===== src/rtl/uart_tx_fifo.sv =====
// uart_tx_fifo: DEPTH-entry byte FIFO feeding uart_top, launching one byte per frame while busy is low.
// Optional build macro UART_TX_FIFO_STATS_EN adds the frames_sent and timeouts counter outputs.
module uart_tx_fifo #(
    parameter int  DEPTH        = 16,
    parameter int  GAP_CYCLES   = 0,
    parameter int  BUSY_TIMEOUT = 16,
    localparam int AW           = $clog2(DEPTH)
) (
    input  logic          clk,
    input  logic          rst,
    input  logic [7:0]    s_data,
    input  logic          s_valid,
    output logic          s_ready,
    output logic          uart_wr_en,
    output logic [7:0]    uart_data_in,
    input  logic          uart_busy,
    output logic [AW:0]   level,
    output logic          empty,
    output logic          full,
    output logic          timeout
`ifdef UART_TX_FIFO_STATS_EN
    ,
    output logic [15:0]   frames_sent,
    output logic [7:0]    timeouts
`endif
);

    localparam int            TW         = $clog2(BUSY_TIMEOUT);
    localparam logic [AW:0]   LEVEL_FULL = (AW+1)'(DEPTH);
    localparam logic [AW:0]   LEVEL_ZERO = (AW+1)'(0);
    localparam logic [TW-1:0] TMO_LAST   = TW'(BUSY_TIMEOUT - 1);
    localparam logic [7:0]    GAP_LOAD   = 8'((GAP_CYCLES > 0) ? (GAP_CYCLES - 1) : 0);

    typedef enum logic [1:0] {
        ST_IDLE      = 2'd0,
        ST_WAIT_BUSY = 2'd1,
        ST_WAIT_DONE = 2'd2,
        ST_GAP       = 2'd3
    } state_e;

    state_e          state_q, state_d;
    logic [7:0]      mem_q [DEPTH];
    logic [7:0]      mem_d [DEPTH];
    logic [AW-1:0]   wr_ptr_q, wr_ptr_d;
    logic [AW-1:0]   rd_ptr_q, rd_ptr_d;
    logic [AW:0]     level_q, level_d;
    logic            empty_q, empty_d;
    logic            full_q, full_d;
    logic            s_ready_q, s_ready_d;
    logic            uart_wr_en_q, uart_wr_en_d;
    logic [7:0]      uart_data_in_q, uart_data_in_d;
    logic            timeout_q, timeout_d;
    logic [TW-1:0]   tmo_cnt_q, tmo_cnt_d;
    logic [7:0]      gap_cnt_q, gap_cnt_d;
    logic            push_s;
    logic            pop_s;

    // Launch sequencer: pops only from IDLE, then tracks the uart frame it started.
    always_comb begin
        state_d        = state_q;
        pop_s          = 1'b0;
        uart_wr_en_d   = 1'b0;
        uart_data_in_d = uart_data_in_q;
        timeout_d      = 1'b0;
        tmo_cnt_d      = tmo_cnt_q;
        gap_cnt_d      = gap_cnt_q;
        case (state_q)
            ST_IDLE: begin
                if (!empty_q && !uart_busy) begin
                    pop_s          = 1'b1;
                    uart_wr_en_d   = 1'b1;
                    uart_data_in_d = mem_q[rd_ptr_q];
                    tmo_cnt_d      = '0;
                    state_d        = ST_WAIT_BUSY;
                end else begin
                    state_d = ST_IDLE;
                end
            end
            ST_WAIT_BUSY: begin
                if (uart_busy) begin
                    state_d = ST_WAIT_DONE;
                end else if (tmo_cnt_q == TMO_LAST) begin
                    // The byte is abandoned; the uart never acknowledged it.
                    timeout_d = 1'b1;
                    state_d   = ST_IDLE;
                end else begin
                    tmo_cnt_d = tmo_cnt_q + TW'(1);
                end
            end
            ST_WAIT_DONE: begin
                if (!uart_busy) begin
                    if (GAP_CYCLES > 0) begin
                        gap_cnt_d = GAP_LOAD;
                        state_d   = ST_GAP;
                    end else begin
                        state_d = ST_IDLE;
                    end
                end else begin
                    state_d = ST_WAIT_DONE;
                end
            end
            ST_GAP: begin
                if (gap_cnt_q == 8'd0) begin
                    state_d = ST_IDLE;
                end else begin
                    gap_cnt_d = gap_cnt_q - 8'd1;
                end
            end
            default: begin
                state_d = ST_IDLE;
            end
        endcase
    end

    // FIFO bookkeeping: flags are derived from the next level so they come straight from flops.
    always_comb begin
        push_s   = s_valid && s_ready_q;
        mem_d    = mem_q;
        mem_d[wr_ptr_q] = push_s ? s_data : mem_q[wr_ptr_q];
        wr_ptr_d = push_s ? (wr_ptr_q + AW'(1)) : wr_ptr_q;
        rd_ptr_d = pop_s  ? (rd_ptr_q + AW'(1)) : rd_ptr_q;
        level_d  = level_q + {{AW{1'b0}}, push_s} - {{AW{1'b0}}, pop_s};
        empty_d  = (level_d == LEVEL_ZERO);
        full_d   = (level_d == LEVEL_FULL);
        s_ready_d = !full_d;
    end

    // Storage array; contents are not reset, the pointers define what is valid.
    always_ff @(posedge clk) begin
        mem_q <= mem_d;
    end

    // Control and output registers with synchronous reset.
    always_ff @(posedge clk) begin
        if (rst) begin
            state_q        <= ST_IDLE;
            wr_ptr_q       <= '0;
            rd_ptr_q       <= '0;
            level_q        <= '0;
            empty_q        <= 1'b1;
            full_q         <= 1'b0;
            s_ready_q      <= 1'b1;
            uart_wr_en_q   <= 1'b0;
            uart_data_in_q <= 8'h00;
            timeout_q      <= 1'b0;
            tmo_cnt_q      <= '0;
            gap_cnt_q      <= 8'd0;
        end else begin
            state_q        <= state_d;
            wr_ptr_q       <= wr_ptr_d;
            rd_ptr_q       <= rd_ptr_d;
            level_q        <= level_d;
            empty_q        <= empty_d;
            full_q         <= full_d;
            s_ready_q      <= s_ready_d;
            uart_wr_en_q   <= uart_wr_en_d;
            uart_data_in_q <= uart_data_in_d;
            timeout_q      <= timeout_d;
            tmo_cnt_q      <= tmo_cnt_d;
            gap_cnt_q      <= gap_cnt_d;
        end
    end

    assign s_ready      = s_ready_q;
    assign uart_wr_en   = uart_wr_en_q;
    assign uart_data_in = uart_data_in_q;
    assign level        = level_q;
    assign empty        = empty_q;
    assign full         = full_q;
    assign timeout      = timeout_q;

`ifdef UART_TX_FIFO_STATS_EN
    logic [15:0] frames_sent_q, frames_sent_d;
    logic [7:0]  timeouts_q, timeouts_d;

    // Frame counter wraps; timeout counter saturates so a stuck link stays visible.
    always_comb begin
        frames_sent_d = frames_sent_q;
        timeouts_d    = timeouts_q;
        if (pop_s) begin
            frames_sent_d = frames_sent_q + 16'd1;
        end else begin
            frames_sent_d = frames_sent_q;
        end
        if (timeout_d && (timeouts_q != 8'hFF)) begin
            timeouts_d = timeouts_q + 8'd1;
        end else begin
            timeouts_d = timeouts_q;
        end
    end

    // Statistics registers with synchronous reset.
    always_ff @(posedge clk) begin
        if (rst) begin
            frames_sent_q <= 16'd0;
            timeouts_q    <= 8'd0;
        end else begin
            frames_sent_q <= frames_sent_d;
            timeouts_q    <= timeouts_d;
        end
    end

    assign frames_sent = frames_sent_q;
    assign timeouts    = timeouts_q;
`endif

endmodule


===== config.mk =====
export PLATFORM = asap7
export DESIGN_NAME = uart_tx_fifo
export DESIGN_NICKNAME = d
export VERILOG_FILES = /design/src/rtl/uart_tx_fifo.sv
export SDC_FILE = /design/constraint.sdc
export NUM_CORES = 1
export LEC_CHECK = 0
export BUFFER_PORTS_ARGS = -buffer_cell BUFx2_ASAP7_75t_R
export CORE_ASPECT_RATIO = 1.5
export CORE_MARGIN = 1
export CORE_UTILIZATION = 45
export CORNER = BC
export CTS_CLUSTER_SIZE = 24
export DETAILED_ROUTE_END_ITERATION = 8
export PLACE_DENSITY = 0.75
export SETUP_SLACK_MARGIN = 30.0
export SYNTH_ARGS = -nofsm -noshare
export SYNTH_HDL_FRONTEND = slang
export SYNTH_SLANG_ARGS = --single-unit

===== constraint.sdc =====
# times in ps, capacitances in fF
create_clock -name clk -period 630 [get_ports clk]
set_input_delay 126 -clock clk [delete_from_list [all_inputs] [get_ports clk]]
set_output_delay 126 -clock clk [all_outputs]
set_load 2 [all_outputs]

==> results.json, run 1 <==
{
  "timing.final.hold_violations": 0,
  "remaining_drc_errors": 0,
  "drt_iter0_markers": 268,
  "start_util_pct": 45.4,
  "peakVddDrop_v": 0.00380,
  "grt-ovfl-total": 0,
  "detail-route-antenna-nets": 0,
  "netlist.area_leader.share_pct": 34.6,
  "yosys_most_used_dff": "DFFHQNx1",
  "post-route-min-period_ps": 328,
  "first_pass_iters": 3,
  "syn2layout_area_growth_pct": 6.39,
  "maxCapViolations": 0,
  "nets": 1135,
  "slew_viol_final": 0,
  "clk_path_buf_depth": 2,
  "viasPerCell": 7.81,
  "core_sq_um": 311,
  "clk_pin_slew_ps": 11,
  "vias": 10100,
  "critPathMaxStageDelay_ps": 107,
  "fin_util_pct": 48.4,
  "max_freq_mhz": 3050,
  "holdWs_ps": 35.8,
  "drt_wl_total_um": 3160,
  "crit_fanout": 56,
  "synth_warnings": 1,
  "power_density_mw_per_mm2": 12500,
  "rows": 80,
  "ff2ff_setup_slack_ps": 302,
  "p_sw_share_pct": 31.4,
  "postCtsSetupRepairBufs": 0,
  "power.net_switching_mw": 0.589,
  "critPathRequiredTime_ps": 683,
  "gp_congestion": 0.548,
  "setup_ws_ps": 302,
  "holdPathEnd": "tmo_cnt_q[3]$_SDFFE_PP0P_",
  "cts_tree": "built",
  "worst_path_max_delay_cell": "DFFHQNx2",
  "synth.top_cells.by_count": "168 x DFFHQNx1, 168 x OA21x2, 154 x NAND2x1",
  "rsz0062_at_grt": "false",
  "fin_crit_sh_pct": 52.0,
  "portBuffers": 29,
  "diodes": 0,
  "numClockSinks": 168,
  "grt_pass1_vias": 9020,
  "ys_ff_latch": 168,
  "synthTopCellsByArea": "DFFHQNx1 35%, OA21x2 12%, NAND2x1 9.5%",
  "grt_max_degree": 61,
  "crit_chain": "INVx4, OR4x1, OR2x2, OA21x2",
  "p_int_mw": 1.29,
  "slew_headroom_pct": 41.2,
  "synth_largest_area_cell": "DFFHQNx1",
  "cts_root_buffer": "BUFx8",
  "skew_ps": 8.02,
  "die_y_um": 23.7,
  "die-area_sq_um": 391,
  "final_cells": 1295,
  "status": "finished clean",
  "clk_latency_ps": 63,
  "dpl.cell_count": 1263,
  "setup_tns_ps": 0,
  "worstReg2RegEnd": "mem_q[52]$_DFFE_PP_",
  "n_fill_cell": 1540,
  "cts_made_buffers": 17,
  "p_comb_share_pct": 35.6,
  "crit_path_end_kind": "flip-flop",
  "finalPower_mw": 1.88,
  "synth_async_sr_flop_share_pct": 0,
  "leakage_nw": 101,
  "reg2reg_depth": 4,
  "p_seq_share_pct": 36.3,
  "routedWlPerCell_um": 2.44,
  "holdBufCountCts": 0,
  "synth_nets": 1157,
  "hold_path.startpoint": "tmo_cnt_q[3]$_SDFFE_PP0P_",
  "cp_data_arrival_time_ps": 380,
  "r2r-start": "wr_ptr_q[1]$_SDFFE_PP0P_",
  "hold_path.class": "flip-flop to flip-flop",
  "critPathLaunchType": "flip-flop",
  "cts-htree-levels": 4,
  "layout-drive-gt1-share_pct": 42.6,
  "avgSynthCellArea_sq_um": 0.124,
  "synthCells": 1144,
  "hold_depth": 1,
  "yosysUniqueCellTypes": 38,
  "finalSetupViolCount": 0,
  "ios": 30,
  "synth.cell_area_sq_um": 142,
  "preCtsSetupSlack_ps": 250,
  "tightest_slew_ps": 188,
  "power_frac_clock_pct": 28.1,
  "placed_area_sq_um": 142,
  "hpwl_um": 2120,
  "post_cts_resized": 0,
  "globalRouteTotalUtil_pct": 9.92,
  "grt_first_pass_wirelength_um": 4820,
  "critical_path_class": "flip-flop to flip-flop",
  "ys_seq_area_share_pct": 34.6,
  "die_w_um": 16.5,
  "design_area_sq_um": 151
}
[worst max-delay path: cells and delay by family (launching register included)]
family          cells  cell delay [ps]
compound gates      1               20
buf+inv             1               60
flops               1              107
simple gates        2              115
[power groups by stage]
stage                     clock [mW]  sequential (mW)  combinational [mW]
after floorplan                    0            0.665               0.625
after global placement             0            0.693               0.658
after detailed placement           0            0.693               0.664
after CTS                      0.530            0.682               0.666
after global routing           0.545            0.689               0.695
final                          0.529            0.682               0.669
[how the worst max path moves through the flow]
stage / startpoint / end / slack, ps
2_1_floorplan: uart_busy / full$_SDFF_PP0_ / 280
3_3_place_gp: uart_busy / full$_SDFF_PP0_ / 255
3_5_place_dp: uart_busy / full$_SDFF_PP0_ / 250
4_1_cts: wr_ptr_q[1]$_SDFFE_PP0P_ / mem_q[52]$_DFFE_PP_ / 306
5_1_grt: wr_ptr_q[1]$_SDFFE_PP0P_ / mem_q[52]$_DFFE_PP_ / 297
6_report: wr_ptr_q[1]$_SDFFE_PP0P_ / mem_q[52]$_DFFE_PP_ / 302
[placed cells by master, fill, tap and decap left out, types with 7 or more instances in the layout]
master and n:
OA21x2 168, DFFHQNx1 166, NAND2x1 154, INVx1 92, AND2x2 74, OA211x2 63, AO21x1 62, OR2x2 56
OR3x1 34, AND3x1 34, BUFx2 30, OAI21x1 25, AO22x2 24, AOI21x1 18, NOR2x1 17, BUFx16f 16
XNOR2x2 14, AND4x1 13, AO221x1 10, OR4x1 9, AOI22x1 8, AO222x2 7
[registers in the layout (all words and copies together), names as in the netlist]
register      count
mem_q           128
gap_cnt_q         8
uart_data_in      8
level             5
rd_ptr_q          4
tmo_cnt_q         4
wr_ptr_q          4
state_q           2
empty             1
full              1
s_ready           1
timeout           1
uart_wr_en        1
[cells by family (layout without fill, tap and decap cells)]
kind of cell	count (synthesis)	in the layout	share of synthesized area, %
AND/OR/NAND/NOR	399	399	25.2
adder cells (fa/ha/maj)	1	1	0.144
XOR/XNOR	15	15	1.70
AO/OA/AOI/OAI	392	392	30.9
flip-flops	168	168	34.6
buffers and inverters	169	160	7.51
[area by class of cell]
class / instances / area, sq um / area share, %
Clock buffer: 26 / 7.54 / 5.01
Clock inverter: 6 / 0.685 / 0.455
Inverter: 95 / 4.23 / 2.81
Multi-Input combinational cell: 807 / 81.9 / 54.4
Sequential cell: 168 / 49.0 / 32.6
Tap cell: 160 / 4.67 / 3.10
Timing Repair Buffer: 33 / 2.52 / 1.68
[layer usage]
layer | track usage, % | routed length [um] | up-vias
M1 | - | - | 3891
M2 | 21.1 | 1120 | 5599
M3 | 22.4 | 1740 | 575
M4 | 2.27 | 258 | 52
M5 | 1.90 | 44 | 0
M6 | 0 | 0 | 0
M7 | 0 | 0 | -
Power figures use the tool's default switching activity.
==> inputs of run 2 (changes only) <==
- PLACE_DENSITY: 0.75 -> 0.77
- clock period: 630 -> 260 ps (I/O delays scaled with it)
==> run 2 against run 1 <==
Sequential share of layout area shrank 0.80 points. Worst hold slack worse by 15 ps. Critical path type unchanged. Largest cell class unchanged. Die area is the same. Critical endpoint is now full$_SDFF_PP0_. Clock skew down 0.95 ps. Clock-buffer cell count up 3. Largest power group is now combinational cells. Core utilization rose by 1.2 points. Combinational power grew to 2.6 times the previous value. Cell count increased by 3.6%.
==> results.json, run 2 (synthesis results as in run 1) <==
{
  "core_sq_um": 311,
  "preCtsSetupSlack_ps": -30.1,
  "max_freq_mhz": 4050,
  "holdBufCountCts": 0,
  "clk_latency_ps": 62,
  "most-common-layout-cells": "168 x OA21x2, 164 x DFFHQNx1, 154 x NAND2x1, 91 x INVx1, 73 x AND2x2",
  "dpl.cell_count": 1307,
  "first_pass_iters": 4,
  "fin_crit_sh_pct": 95.0,
  "dr_wl_m3_um": 1730,
  "die_w_um": 16.5,
  "critPathMaxStageDelay_ps": 40,
  "slew_viol_final": 0,
  "hpwl_um": 2230,
  "ios": 30,
  "crit_chain": "AND4x1, XNOR2x2, NOR2x1, FAx1, NAND2x1, OA21x2, XNOR2x2, NOR2x2, AND3x1",
  "drt_wl_total_um": 3140,
  "rows": 80,
  "finalPower_mw": 4.55,
  "path_buf_inv": 0,
  "setup_ws_ps": 12.9,
  "final_cells": 1342,
  "critPathRequiredTime_ps": 311,
  "worst_path_max_delay_cell": "DFFHQNx1",
  "skew_ps": 7.07,
  "final_common_cell": "OA21x2",
  "die_y_um": 23.7,
  "cts_root_buffer": "BUFx8",
  "maxCapViolations": 0,
  "cp_data_arrival_time_ps": 298,
  "grt_first_pass_wirelength_um": 4850,
  "crit_path_end_kind": "flip-flop",
  "clk_path_buf_depth": 2,
  "power_density_mw_per_mm2": 29500,
  "globalRouteTotalUtil_pct": 9.87,
  "finalSetupViolCount": 0,
  "drt_iter0_markers": 198,
  "numClockSinks": 168,
  "largest_reg_flops": 128,
  "grt_max_degree": 39,
  "peakVddDrop_v": 0.00941,
  "portBuffers": 29,
  "syn2layout_area_growth_pct": 9.13,
  "die-area_sq_um": 391,
  "rsz0062_at_grt": "true",
  "top_register": "mem_q",
  "tightest_slew_ps": 114,
  "cts_made_buffers": 17,
  "detail-route-antenna-nets": 0,
  "routedWlPerCell_um": 2.34,
  "status": "finished clean",
  "vias": 10400,
  "clk_pin_slew_ps": 10,
  "leakage_nw": 107,
  "post-route-min-period_ps": 247,
  "layout-drive-gt1-share_pct": 45.6,
  "gp_congestion": 0.574,
  "critical-path-top-delay-family": "simple AND/OR/NAND/NOR gates",
  "viasPerCell": 7.73,
  "setup_tns_ps": 0,
  "timing.final.hold_violations": 0,
  "critical_path_class": "flip-flop to flip-flop",
  "crit_fanout": 4,
  "slew_headroom_pct": 64.3,
  "remaining_drc_errors": 0,
  "grt_pass1_vias": 9342,
  "grt-ovfl-total": 0,
  "dr_wl_m4_um": 266,
  "cts_tree": "built",
  "cts-htree-levels": 4,
  "start_util_pct": 45.4,
  "critPathLaunchType": "flip-flop",
  "crit_path_frequent_cell": "XNOR2x2",
  "drt-m2-wl_um": 1070,
  "hold_path.class": "primary input to flip-flop",
  "diodes": 0,
  "nets": 1182
}
-- run 2: cell count changes in the layout (fill, tap and decap cells not counted), moves of 3 or more --
cell / change
BUFx4f: +3
BUFx2: +4
BUFx6f: +3
BUFx3: +42
AO21x2: +3
AO21x1: -3
INVx3: -4
-- run 2: area by class of cell --
class	count	area, sq um
clock buffers	29	7.07
clock inverters	3	0.277
fillers	1528	157
inverters	95	4.37
multi-input cells	807	82.2
flip-flops and latches	168	49.0
well taps	160	4.67
repair buffers	80	6.87
-- run 2: routing by layer --
layer | up-vias | part of all wire (%) | global-route usage, %
M7 | - | 0 | 0
M6 | 0 | 0 | 0
M5 | 0 | 2.5 | 2.41
M4 | 74 | 8.5 | 2.12
M3 | 590 | 55 | 22.5
M2 | 5724 | 34 | 20.4
M1 | 3985 | - | -
-- run 2: path summary, 6_finish.rpt --
kind                                                 from                        end  slack [ps]  cells past startpoint
worst max-delay path                     empty$_SDFF_PP1_            full$_SDFF_PP0_          13                      9
worst min-delay path                                  rst  gap_cnt_q[4]$_SDFFE_PP0P_          21                      3
worst max register to register           empty$_SDFF_PP1_            full$_SDFF_PP0_          13                      9
worst min register to register  tmo_cnt_q[3]$_SDFFE_PP0P_  tmo_cnt_q[3]$_SDFFE_PP0P_          37                      1
-- run 2: repair_timing --
item | in CTS | in global routing
endpoints found under the setup margin | 4 | 65
cloned | 0 | 0
setup buffers | 1 | 2
gates resized for setup | 0 | 9
pin swaps | 5 | 0
-- run 2: stage by stage --
stage	utilization [%]	area (sq um)	hold WS, ps
after CTS	49.5	154	19.6
after global placement	47.1	147	35.3
after floorplan	-	142	34.4
after detailed placement	47.1	147	36.6
after global routing	49.6	154	19.9
final	49.6	154	20.6
-- run 2: worst register-to-register path, delay by kind of cell (launching register included) --
family / cells / stage delay, ps
simple gates: 5 / 92
flops: 1 / 40
fa+ha+maj: 1 / 27
compound gates: 1 / 20
xor+xnor: 2 / 57
-- run 2: power breakdown --
part           leakage, nW  switching [mW]  internal (mW)  total, mW
registers             26.9           0.232           1.38       1.62
clock network         7.12           0.417          0.766       1.18
logic                 72.5           0.791          0.960       1.75
